## config.mk

```make
export PLATFORM = asap7
export DESIGN_NAME = instr_encoder
export DESIGN_NICKNAME = d
export VERILOG_FILES = /design/src/rtl/instr_encoder.sv
export SDC_FILE = /design/constraint.sdc
export NUM_CORES = 1
export LEC_CHECK = 0
export BUFFER_PORTS_ARGS = -buffer_cell BUFx2_ASAP7_75t_R
export CORE_ASPECT_RATIO = 0.7
export CORE_MARGIN = 1
export CORE_UTILIZATION = 47
export CORNER = BC
export CTS_CLUSTER_SIZE = 24
export DETAILED_ROUTE_END_ITERATION = 6
export PLACE_DENSITY = 0.77
export SLEW_MARGIN = 20
export SYNTH_ARGS = -nofsm -noshare
export SYNTH_HDL_FRONTEND = slang
export SYNTH_SLANG_ARGS = --single-unit
```

## constraint.sdc

```tcl
# times in ps, capacitances in fF
create_clock -name clk -period 210 [get_ports clk]
set_clock_uncertainty 20 [all_clocks]
set_input_delay 10.5 -clock clk [delete_from_list [all_inputs] [get_ports clk]]
set_output_delay 10.5 -clock clk [all_outputs]
set_load 1 [all_outputs]
```

## src/rtl/instr_encoder.sv

```systemverilog
// Encodes MIPS-style requests into imem writes; word appears on imem_* one cycle after accept, one word per 2 cycles.
// req_ready is high only in IDLE, so requests are held off during WRITE/HALT and forever once DONE or FULL.
module instr_encoder (
   input  logic        clk,
   input  logic        reset,
   input  logic        req_valid,
   output logic        req_ready,
   input  logic [2:0]  req_op,
   input  logic [4:0]  req_rs,
   input  logic [4:0]  req_rt,
   input  logic [4:0]  req_rd,
   input  logic [5:0]  req_funct,
   input  logic [15:0] req_imm,
   input  logic [25:0] req_target,
   input  logic        req_last,
   output logic        imem_we,
   output logic [7:0]  imem_addr,
   output logic [31:0] imem_wdata,
   output logic [8:0]  word_count,
   output logic        done,
   output logic        full,
   output logic        err
);

   localparam logic [2:0] S_IDLE  = 3'd0;
   localparam logic [2:0] S_WRITE = 3'd1;
   localparam logic [2:0] S_HALT  = 3'd2;
   localparam logic [2:0] S_DONE  = 3'd3;
   localparam logic [2:0] S_FULL  = 3'd4;

   logic [2:0]  state;
   logic [7:0]  ptr;
   logic        last_q;
   logic        we_q;
   logic        legal;
   logic [31:0] enc_word;

   always_comb begin
      legal    = 1'b1;
      enc_word = 32'd0;
      case (req_op)
         3'd0: enc_word = {6'b000000, req_rs, req_rt, req_rd, 5'b00000, req_funct};
         3'd1: enc_word = {6'b100011, req_rs, req_rt, req_imm};
         3'd2: enc_word = {6'b101011, req_rs, req_rt, req_imm};
         3'd3: enc_word = {6'b000100, req_rs, req_rt, req_imm};
         3'd4: enc_word = {6'b000101, req_rs, req_rt, req_imm};
         3'd5: enc_word = {6'b000010, req_target};
         default: legal = 1'b0;
      endcase
   end

   always_ff @(posedge clk) begin
      if (reset) begin
         state      <= S_IDLE;
         ptr        <= 8'd0;
         word_count <= 9'd0;
         we_q       <= 1'b0;
         imem_addr  <= 8'd0;
         imem_wdata <= 32'd0;
         err        <= 1'b0;
         last_q     <= 1'b0;
      end else begin
         case (state)
            S_IDLE: begin
               if (req_valid) begin
                  if (legal) begin
                     we_q       <= 1'b1;
                     imem_addr  <= ptr;
                     imem_wdata <= enc_word;
                     last_q     <= req_last;
                     state      <= S_WRITE;
                  end else begin
                     err <= 1'b1;
                  end
               end
            end
            S_WRITE: begin
               if (word_count != 9'd256)
                  word_count <= word_count + 9'd1;
               if (ptr != 8'd255)
                  ptr <= ptr + 8'd1;
               // Halt word goes right after the last instruction, unless that was the final address.
               if (last_q && ptr != 8'd255) begin
                  we_q       <= 1'b1;
                  imem_addr  <= ptr + 8'd1;
                  imem_wdata <= {6'b000010, 18'd0, ptr + 8'd1};
                  state      <= S_HALT;
               end else if (ptr == 8'd255) begin
                  we_q  <= 1'b0;
                  err   <= err | last_q;
                  state <= S_FULL;
               end else begin
                  we_q  <= 1'b0;
                  state <= S_IDLE;
               end
            end
            S_HALT: begin
               if (word_count != 9'd256)
                  word_count <= word_count + 9'd1;
               we_q  <= 1'b0;
               state <= S_DONE;
            end
            S_DONE, S_FULL: we_q <= 1'b0;
            default: begin
               we_q  <= 1'b0;
               state <= S_IDLE;
            end
         endcase
      end
   end

   // Reset must kill a write already presented in this cycle.
   assign imem_we   = we_q & ~reset;
   assign req_ready = (state == S_IDLE);
   assign done      = (state == S_DONE);
   assign full      = (state == S_FULL);

endmodule

```

==> impl_metrics.yaml, run 1 <==
yosys:
  postSynthAreaPerCell_um2: 0.121
  async_flop_share_pct: 0
  synthTopCellsByArea: "DFFHQNx1 (34%), AND2x2 (7.4%), AO22x1 (6.4%)"
  synthCells: 436
  synth.distinct_cells: 39
  ys_seq_area_share_pct: 34.2
  synth_area_um2: 52.9
  synth_top_area_share_pct: 34.2
  ys_ff_latch: 62
  synth_area_leader_cell: "DFFHQNx1"
  synth_warnings: 1
  synth_ff_type: "DFFHQNx1"
  syn-num-nets: 506
floorplanning:
  initial_core_util_pct: 48.5
  dieArea_um2: 160
  rows: 32
  ioPinCount: 124
  die_y_um: 10.9
  coreArea_um2: 109
  die_w_um: 14.7
worst_setup_path:
  r2r_start: "state[1]$_SDFFE_PP0P_"
  r2r_cells: 5
  critical_path_class: "reg -> reg"
  crit_path_top_delay_cell: "DFFHQNx2"
  cpMostUsedCell: "OR4x2"
  r2r_slack_ps: -1
  crit_fanout: 6
  required_ps: 230
  startpoint_type: "flip-flop"
  critPathCaptureType: "flip-flop"
  arrival_ps: 231
  r2r_end: "word_count[8]$_SDFFE_PP0P_"
  crit_chain: "XNOR2x2 > OR4x2 > OR4x2 > OAI21x1 > AND3x2"
  slowest_delay_ps: 53
timing:
  grt_setup_unrepaired: "yes"
  final.setup.worst_slack_ps: -0.996
  drv_slew: 0
  hold_slack_ps: 2.02
  fin_crit_sh_pct: 100
  fmax_mhz: 4740
  hold_violations: 0
  relSlewSlack_pct: 66.1
  setup_viol: 2
  period_needed_ps: 211
  worst_slew_pin_slew_ps: 108
cells_and_area:
  diodes: 0
  drive_above_1_share_pct: 57.6
  final_cell_mix: "BUFx2 (236), INVx1 (62), DFFHQNx1 (59), AND2x2 (43), BUFx3 (41)"
  finalNetCount: 768
  layout_commonest_cell: "BUFx2"
  fin_util_pct: 70.2
  synthToLayoutAreaGrowth_pct: 44.8
place:
  place_congestion: 0.555
  dpl.hpwl_um: 984
  numPortBuffers: 122
global_route:
  grt_pass1_vias: 4896
  grt_max_degree: 25
  grt_pass1_wl_mm: 2.36
  grt_overflow_total: 0
  gr-usage-all-layers_pct: 11.5
run:
  cap_violations: 0
clock_tree:
  cts_buffer_depth: 2
  cts_num_sinks: 62
  cts_made_buffers: 9
  clk_pin_slew_worst_paths_ps: 15
  htreeDepth: 3
  cts_tree: "done"
  clk_latency_ps: 46
  clock-root-buffer: "BUFx4"
status:
  status: "finished with violations"
  violations: "setup timing"
pwr:
  p_leak_nw: 50.3
  vdd_drop_max_v: 0.00519
  power.density_mw_per_mm2: 16200
routing:
  num_vias: 5121
  route.final.wire_length_mm: 1.47
  drc_errors: 0
  wirelength_m2_um: 520
  postRouteAntennaNets: 0
  drt_iter0_drc: 142
  viasPerCell: 6.68
  drt_pass1_iterations: 4
  routed-wl-m3_um: 688
  wl_per_cell_um: 1.92
  wl_m4_um: 208
worst_hold_path:
  min_path_cells: 6
  hp-class: "in -> reg"
  min_from: "req_target[7]"
  hold_end: "imem_wdata[7]$_SDFFE_PP0P_"
## metal layers
layer,track usage [%],share of wire [%]
M2,24.8,35
M3,21.9,47
M4,6.12,14
M5,3.58,3.7
M6,0,0
M7,0,0
## metrics by stage
| step | total power [mW] | cells | setup slack [ps] | area [um^2] | TNS [ps] |
|---|---|---|---|---|---|
| after floorplan | 0.689 | 436 | -3.27 | 53.2 | -35.2 |
| after global placement | 0.769 | 633 | -2.79 | 65.5 | -4.41 |
| after detailed placement | 0.771 | 633 | -5.61 | 65.5 | -43.2 |
| after CTS | 1.23 | 764 | 0.0506 | 76.1 | 0 |
| after global routing | 1.27 | 767 | -3.27 | 76.6 | -7.67 |
| final | 1.24 | 767 | -0.996 | 76.6 | -1.23 |
## worst max-delay path: cells and delay by family (launching register included)
family,cells,cell delay [ps]
AOI/OAI and AO/OA,1,11
and+or+nand+nor,3,90
DFF,1,53
xor gates and xnor gates,1,29
## timing repair
action / 4_1_cts / 5_1_grt
hold buffers: 112 / 0
gates resized for setup: 3 / 11
setup endpoints to repair: 13 / 25
setup buffers: 3 / 4
pin swaps: 0 / 10
endpoints found under the hold margin: 47 / 0
## synthesized netlist by cell type, types with 2 or more instances
| cell type | n |
|---|---|
| AOI21x1 | 10 |
| NOR2x1 | 13 |
| AO221x1 | 5 |
| AOI211x1 | 3 |
| DFFHQNx1 | 62 |
| NAND2x1 | 25 |
| OR4x2 | 3 |
| OAI21x1 | 11 |
| OR4x1 | 2 |
| AO22x1 | 26 |
| AND3x1 | 25 |
| BUFx3 | 5 |
| OR3x1 | 11 |
| OA21x2 | 12 |
| AO21x1 | 28 |
| AOI221x1 | 4 |
| AND2x2 | 45 |
| AO32x1 | 14 |
| BUFx2 | 25 |
| INVx1 | 64 |
| OA211x2 | 14 |
| OR2x2 | 5 |
| XOR2x2 | 3 |
| XNOR2x2 | 4 |
| AND4x1 | 3 |
## sequential cells by signal, summed over array words and instances (netlist names)
register and flops:
imem_addr 8, ptr 8, imem_wdata 31, last_q 1
state 3, we_q 1, err 1, word_count 9
## logic make-up after synthesis
logic type             Yosys count  share of synthesized area [%]
AO/OA/AOI/OAI                  132                           29.6
other                            1                         0.0827
AND/OR/NAND/NOR                138                           23.8
buffers and inverters           95                           9.84
flip-flops                      62                           34.2
XOR/XNOR                         8                           2.45
## report_power, final
part	total (mW)	internal [mW]	switching, mW
combinational	0.325	0.182	0.143
clock	0.422	0.255	0.167
sequential	0.491	0.479	0.0128
total	1.24	0.915	0.323
## how the worst max path moves through the flow
stage	startpoint	to	slack, ps
2_1_floorplan	ptr[0]$_SDFFE_PP0P_	imem_wdata[4]$_SDFFE_PP0P_	-3
3_3_place_gp	state[1]$_SDFFE_PP0P_	imem_wdata[28]$_SDFFE_PP0P_	-3
3_5_place_dp	state[1]$_SDFFE_PP0P_	imem_wdata[28]$_SDFFE_PP0P_	-6
4_1_cts	state[0]$_SDFFE_PP0P_	imem_wdata[24]$_SDFFE_PP0P_	0.05
5_1_grt	state[1]$_SDFFE_PP0P_	word_count[8]$_SDFFE_PP0P_	-3
6_report	state[1]$_SDFFE_PP0P_	word_count[8]$_SDFFE_PP0P_	-1
## cell type report
cell class	instances	area, um^2
Clock inverter	1	0.0729
Timing Repair Buffer	282	21.7
Multi-Input combinational cell	278	29.9
Clock buffer	15	2.08
Sequential cell	62	18.1
Tap cell	64	1.87
Tie cell	1	0.0437
Inverter	64	2.83
Fill cell	505	32.6
No activity file was read; power rests on OpenSTA's default activity.
==> inputs of run 2 (changes only) <==
--- a/config.mk
+++ b/config.mk
@@ -5,6 +5,7 @@
 export SDC_FILE = /design/constraint.sdc
 export NUM_CORES = 1
 export LEC_CHECK = 0
+export ABC_AREA = 1
 export BUFFER_PORTS_ARGS = -buffer_cell BUFx2_ASAP7_75t_R
 export CORE_ASPECT_RATIO = 0.7
 export CORE_MARGIN = 1
@@ -12,7 +13,7 @@
 export CORNER = BC
 export CTS_CLUSTER_SIZE = 24
 export DETAILED_ROUTE_END_ITERATION = 6
-export PLACE_DENSITY = 0.77
+export PLACE_DENSITY = 0.73
 export SLEW_MARGIN = 20
 export SYNTH_ARGS = -nofsm -noshare
 export SYNTH_HDL_FRONTEND = slang
==> constraint.sdc (replaced) <==
# times in ps, capacitances in fF
create_clock -name clk -period 250 [get_ports clk]
set_clock_uncertainty 20 [all_clocks]
set_input_delay 12.5 -clock clk [delete_from_list [all_inputs] [get_ports clk]]
set_output_delay 12.5 -clock clk [all_outputs]
set_load 1 [all_outputs]
==> impl_metrics.yaml, run 2 <==
yosys:
  synth.distinct_cells: 32
  ys_seq_area_share_pct: 31.0
  synthTopCellsByCount: "NAND2x1 (95), INVx1 (75), DFFHQNx1 (62)"
  syn-num-nets: 559
  synth_top_area_share_pct: 31.0
  synthCells: 489
  synth_ff_type: "DFFHQNx1"
  ys_ff_latch: 62
  synth_area_leader_cell: "DFFHQNx1"
  async_flop_share_pct: 0
  postSynthAreaPerCell_um2: 0.119
  synth_area_um2: 58.4
  synth_most_common_cell: "NAND2x1"
  synth_warnings: 1
  synthTopCellsByArea: "DFFHQNx1 (31%), NAND2x1 (14%), AOI21x1 (10%)"
pwr:
  power.density_mw_per_mm2: 14100
  total_power_mw: 1.15
  p_leak_nw: 52.9
  seqPwrFrac_pct: 37.0
  p_int_mw: 0.816
  power.switching_mw: 0.338
  p_sw_share_pct: 29.3
  vdd_drop_max_v: 0.00467
  p_clk_share_pct: 32.2
  pwr-share-comb_pct: 30.8
clock_tree:
  clk_latency_ps: 46
  cts_tree: "done"
  clk_pin_slew_worst_paths_ps: 16
  clock-root-buffer: "BUFx4"
  cts_made_buffers: 9
  cts_num_sinks: 62
  htreeDepth: 3
  cts_buffer_depth: 2
routing:
  drc_errors: 0
  drt_pass1_iterations: 3
  drt_iter0_drc: 73
  wl_per_cell_um: 1.66
  postRouteAntennaNets: 0
  route.final.wire_length_mm: 1.41
  num_vias: 5086
  viasPerCell: 6.03
timing:
  tns_ps: 0
  fin_crit_sh_pct: 96.1
  grt_setup_unrepaired: "no"
  period_needed_ps: 240
  hold_violations: 0
  fmax_mhz: 4160
  setup_viol: 0
  worst_slew_pin_slew_ps: 100
  relSlewSlack_pct: 68.7
  drv_slew: 0
  final.setup.worst_slack_ps: 9.87
floorplanning:
  ioPinCount: 124
  die_w_um: 15.3
  rows: 34
  initial_core_util_pct: 47.9
  dieArea_um2: 174
  coreArea_um2: 122
  die_y_um: 11.3
place:
  pre_cts_ws_ps: 15.0
  dpl.hpwl_um: 930
  numPortBuffers: 122
  place_congestion: 0.557
worst_hold_path:
  hp-class: "in -> reg"
  min_from: "req_op[1]"
global_route:
  grt_pass1_vias: 5003
  grt_overflow_total: 0
  grt_max_degree: 49
  gr-usage-all-layers_pct: 9.94
  grt_pass1_wl_mm: 2.21
cells_and_area:
  diodes: 0
  largestRegisters: "imem_wdata (31), word_count (9)"
  drive_above_1_share_pct: 49.6
  finalNetCount: 841
  layout_commonest_cell: "BUFx2"
  largest_reg_flops: 31
  synthToLayoutAreaGrowth_pct: 40.5
  top_register: "imem_wdata"
  final_cell_mix: "BUFx2 (283), NAND2x1 (95), INVx1 (75), DFFHQNx1 (62), AOI21x1 (50)"
status:
  status: "completed"
worst_setup_path:
  startpoint_type: "flip-flop"
  r2r_start: "ptr[0]$_SDFFE_PP0P_"
  crit_fanout: 7
  critical_path_class: "reg -> reg"
  required_ps: 268
  crit_path_start: "ptr[0]$_SDFFE_PP0P_"
  critPathCaptureType: "flip-flop"
  arrival_ps: 258
run:
  cap_violations: 0
run 2: cell count changes after synthesis, sizes merged, moves of 7 or more:
cell   before  now
AND2       45   17
AND3       26   10
AO22       27   10
AO32       14    0
AOI21      10   50
AOI22       1   13
BUF        31   24
INV        64   80
NAND2      25  104
NOR2       14   51
OA211      14    1
OR3        12    1
run 2: final timing paths:
check,to,slack (ps),cells after the start
worst max-delay path,imem_wdata[4]$_SDFFE_PP0P_,10,11
worst min-delay path,imem_wdata[31]$_SDFFE_PP0P_,3,6
worst max register to register,imem_wdata[4]$_SDFFE_PP0P_,10,11
worst min register to register,imem_wdata[28]$_SDFFE_PP0P_,17,1
run 2: logic make-up (layout without fill, tap and decap cells):
| logic type | Yosys count | count (layout) | share of synthesized area [%] |
|---|---|---|---|
| buffers and inverters | 104 | 391 | 10.6 |
| DFF | 62 | 62 | 31.0 |
| xor gates and xnor gates | 9 | 9 | 2.50 |
| other | 1 | 1 | 0.0749 |
| and+or+nand+nor | 187 | 187 | 31.0 |
| AOI/OAI and AO/OA | 126 | 126 | 24.8 |
run 2: power by group through the flow:
stage | clock (mW) | sequential [mW] | combinational [mW]
3_3_place_gp | 0 | 0.439 | 0.278
5_1_grt | 0.384 | 0.428 | 0.370
3_5_place_dp | 0 | 0.440 | 0.280
2_1_floorplan | 0 | 0.438 | 0.222
4_1_cts | 0.375 | 0.427 | 0.337
6_report | 0.372 | 0.427 | 0.355
run 2: per-stage QoR:
step           util, %  hold WS (ps)  std cells  instance area (um^2)
2_1_floorplan        -          7.29        489                  58.4
3_3_place_gp      55.5          16.4        663                  67.6
3_5_place_dp      55.5          16.4        663                  67.6
4_1_cts           65.5         -15.7        816                  79.9
5_1_grt           67.3          3.22        844                  82.1
6_report          67.3          2.67        844                  82.1
run 2: what timing repair did:
action,4_1_cts,5_1_grt
setup buffers,0,5
endpoints found under the hold margin,49,19
setup endpoints to repair,0,6
gates resized for setup,0,0
hold buffers,137,23
run 2: layer usage:
layer	wire length (um)	track usage [%]	share of wire (%)	vias up
M4	130	3.26	9.3	86
M7	0	0	0	-
M5	74	3.60	5.3	0
M1	-	-	-	2094
M2	527	21.1	38	2622
M6	0	0	0	0
M3	673	20.5	48	284
run 2: worst max-delay path, cell delays in order (launching register included):
cell and delay, ps:
DFFHQNx1 48, NOR2x2 19, NAND2x2 19, NOR2x2 16
NAND2x2 14, INVx2 10, NOR2x2 12, BUFx6f 18
BUFx3 16, OAI21x1 9, AOI21x1 12, BUFx2 14
run 2: cell type report:
cell class	count	area (um^2)
Tap cell	68	1.98
Timing Repair Buffer	295	21.9
Sequential cell	62	18.1
Inverter	80	3.67
Fill cell	608	39.9
Tie cell	1	0.0437
Clock buffer	16	2.27
Multi-Input combinational cell	322	34.1
==> inputs of run 3 (changes only) <==
--- a/config.mk
+++ b/config.mk
@@ -13,7 +13,7 @@
 export CORNER = BC
 export CTS_CLUSTER_SIZE = 24
 export DETAILED_ROUTE_END_ITERATION = 6
-export PLACE_DENSITY = 0.73
+export PLACE_DENSITY = 0.74
 export SLEW_MARGIN = 20
 export SYNTH_ARGS = -nofsm -noshare
 export SYNTH_HDL_FRONTEND = slang
==> impl_metrics.yaml, run 3 (synthesized netlist as in run 2, its figures left out) <==
pwr:
  vdd_drop_max_v: 0.00444
  total_power_mw: 1.09
  p_sw_share_pct: 31.3
  p_leak_nw: 52.6
  seqPwrFrac_pct: 39.3
  pwr-share-comb_pct: 32.9
  p_int_mw: 0.747
  p_clk_share_pct: 27.8
  power.switching_mw: 0.341
  power.density_mw_per_mm2: 13300
floorplanning:
  die_w_um: 15.3
  coreArea_um2: 122
  dieArea_um2: 174
  initial_core_util_pct: 47.9
  rows: 34
  ioPinCount: 124
  die_y_um: 11.3
timing:
  fin_crit_sh_pct: 95.4
  period_needed_ps: 239
  hold_violations: 0
  final.setup.worst_slack_ps: 11.4
  setup_viol: 0
  relSlewSlack_pct: 68.8
  fmax_mhz: 4190
  worst_slew_pin_slew_ps: 99.7
  tns_ps: 0
  drv_slew: 0
  grt_setup_unrepaired: "no"
routing:
  drt_iter0_drc: 69
  wl_per_cell_um: 1.71
  num_vias: 5146
  wirelength_m2_um: 520
  drt_pass1_iterations: 4
  drc_errors: 0
  postRouteAntennaNets: 0
  wl_m4_um: 129
  viasPerCell: 6.12
  routed-wl-m3_um: 704
  route.final.wire_length_mm: 1.44
cells_and_area:
  synthToLayoutAreaGrowth_pct: 39.7
  layout_commonest_cell: "BUFx2"
  regArea_um2: 18.1
  multi_input_area_um2: 34.1
  n_fill_cell: 577
  drive_above_1_share_pct: 49.7
  top_register: "imem_wdata"
  largest_reg_flops: 31
  largestRegisters: "imem_wdata (31), word_count (9)"
  finalNetCount: 839
  diodes: 0
  final_cell_mix: "BUFx2 (277), NAND2x1 (95), INVx1 (75), DFFHQNx1 (60), AOI21x1 (50)"
clock_tree:
  cts_made_buffers: 9
  cts_tree: "done"
  clock-root-buffer: "BUFx4"
  htreeDepth: 3
  clk_pin_slew_worst_paths_ps: 16
  cts_buffer_depth: 2
  cts_num_sinks: 62
  clk_latency_ps: 47
worst_setup_path:
  startpoint_type: "flip-flop"
  critical_path_class: "reg -> reg"
  arrival_ps: 262
  crit_fanout: 8
  required_ps: 273
  critPathCaptureType: "flip-flop"
  r2r_slack_ps: 11
worst_hold_path:
  hp-class: "in -> reg"
run:
  cap_violations: 0
global_route:
  grt_max_degree: 30
  grt_overflow_total: 0
  grt_pass1_vias: 4974
  grt_pass1_wl_mm: 2.24
  gr-usage-all-layers_pct: 10.2
place:
  place_congestion: 0.570
  dpl.hpwl_um: 942
  pre_cts_ws_ps: 17.9
  numPortBuffers: 122
status:
  status: "completed"
## run 3: final timing paths
check / cells after the start / to / startpoint
min: 8 / imem_wdata[6]$_SDFFE_PP0P_ / req_imm[6]
max: 12 / imem_wdata[1]$_SDFFE_PP0P_ / ptr[1]$_SDFFE_PP0P_
max reg2reg: 12 / imem_wdata[1]$_SDFFE_PP0P_ / ptr[1]$_SDFFE_PP0P_
min reg2reg: 1 / imem_wdata[28]$_SDFFE_PP0P_ / imem_wdata[28]$_SDFFE_PP0P_
## run 3: timing repair
action / CTS / global route
endpoints found under the setup margin: 0 / 18
setup buffers: 0 / 9
hold endpoints to repair: 42 / 20
hold buffers: 136 / 19
resized for setup: 0 / 2
## run 3: power groups by stage
stage / Clock [mW] / Sequential (mW) / Combinational (mW)
floorplan: 0 / 0.438 / 0.222
CTS: 0.305 / 0.428 / 0.334
detailed placement: 0 / 0.440 / 0.279
global placement: 0 / 0.440 / 0.276
finish: 0.302 / 0.428 / 0.357
global route: 0.316 / 0.429 / 0.372
## run 3: stage by stage
step | instances | util (%) | hold slack [ps] | instance area [um^2]
after floorplan | 489 | - | 7.29 | 58.4
after global placement | 662 | 55.4 | 16.2 | 67.5
after detailed placement | 662 | 55.4 | 17.3 | 67.5
after CTS | 813 | 65.0 | -21.3 | 79.2
after global routing | 841 | 66.9 | 0.782 | 81.5
final | 841 | 66.9 | 1.45 | 81.5
## run 3: per-layer routing
layer	global-route usage [%]	vias up	part of all wire, %
M7	0	-	0
M6	0	0	0
M5	3.95	0	5.6
M4	3.89	94	9.0
M3	20.9	281	49
M2	21.0	2682	36
M1	-	2089	-
## run 3: critical path, cell delays in order, from the launching register on
cell,delay [ps]
DFFHQNx2,52
NOR2x2,17
NAND2x2,19
NOR2x2,16
NAND2x2,14
INVx2,9
NOR2x2,16
BUFx6f,18
NAND2x2,7
NOR2x1,7
BUFx2,15
NOR2x2,6
BUFx2,13
## run 3: final cells by class
class	instances	share of cell area [%]
multi-input combinational	322	41.8
tap	68	2.43
sequential	62	22.2
clock buffer	13	1.98
inverter	80	4.51
clock inverter	2	0.179
tie	1	0.0536
timing repair buffer	293	26.8
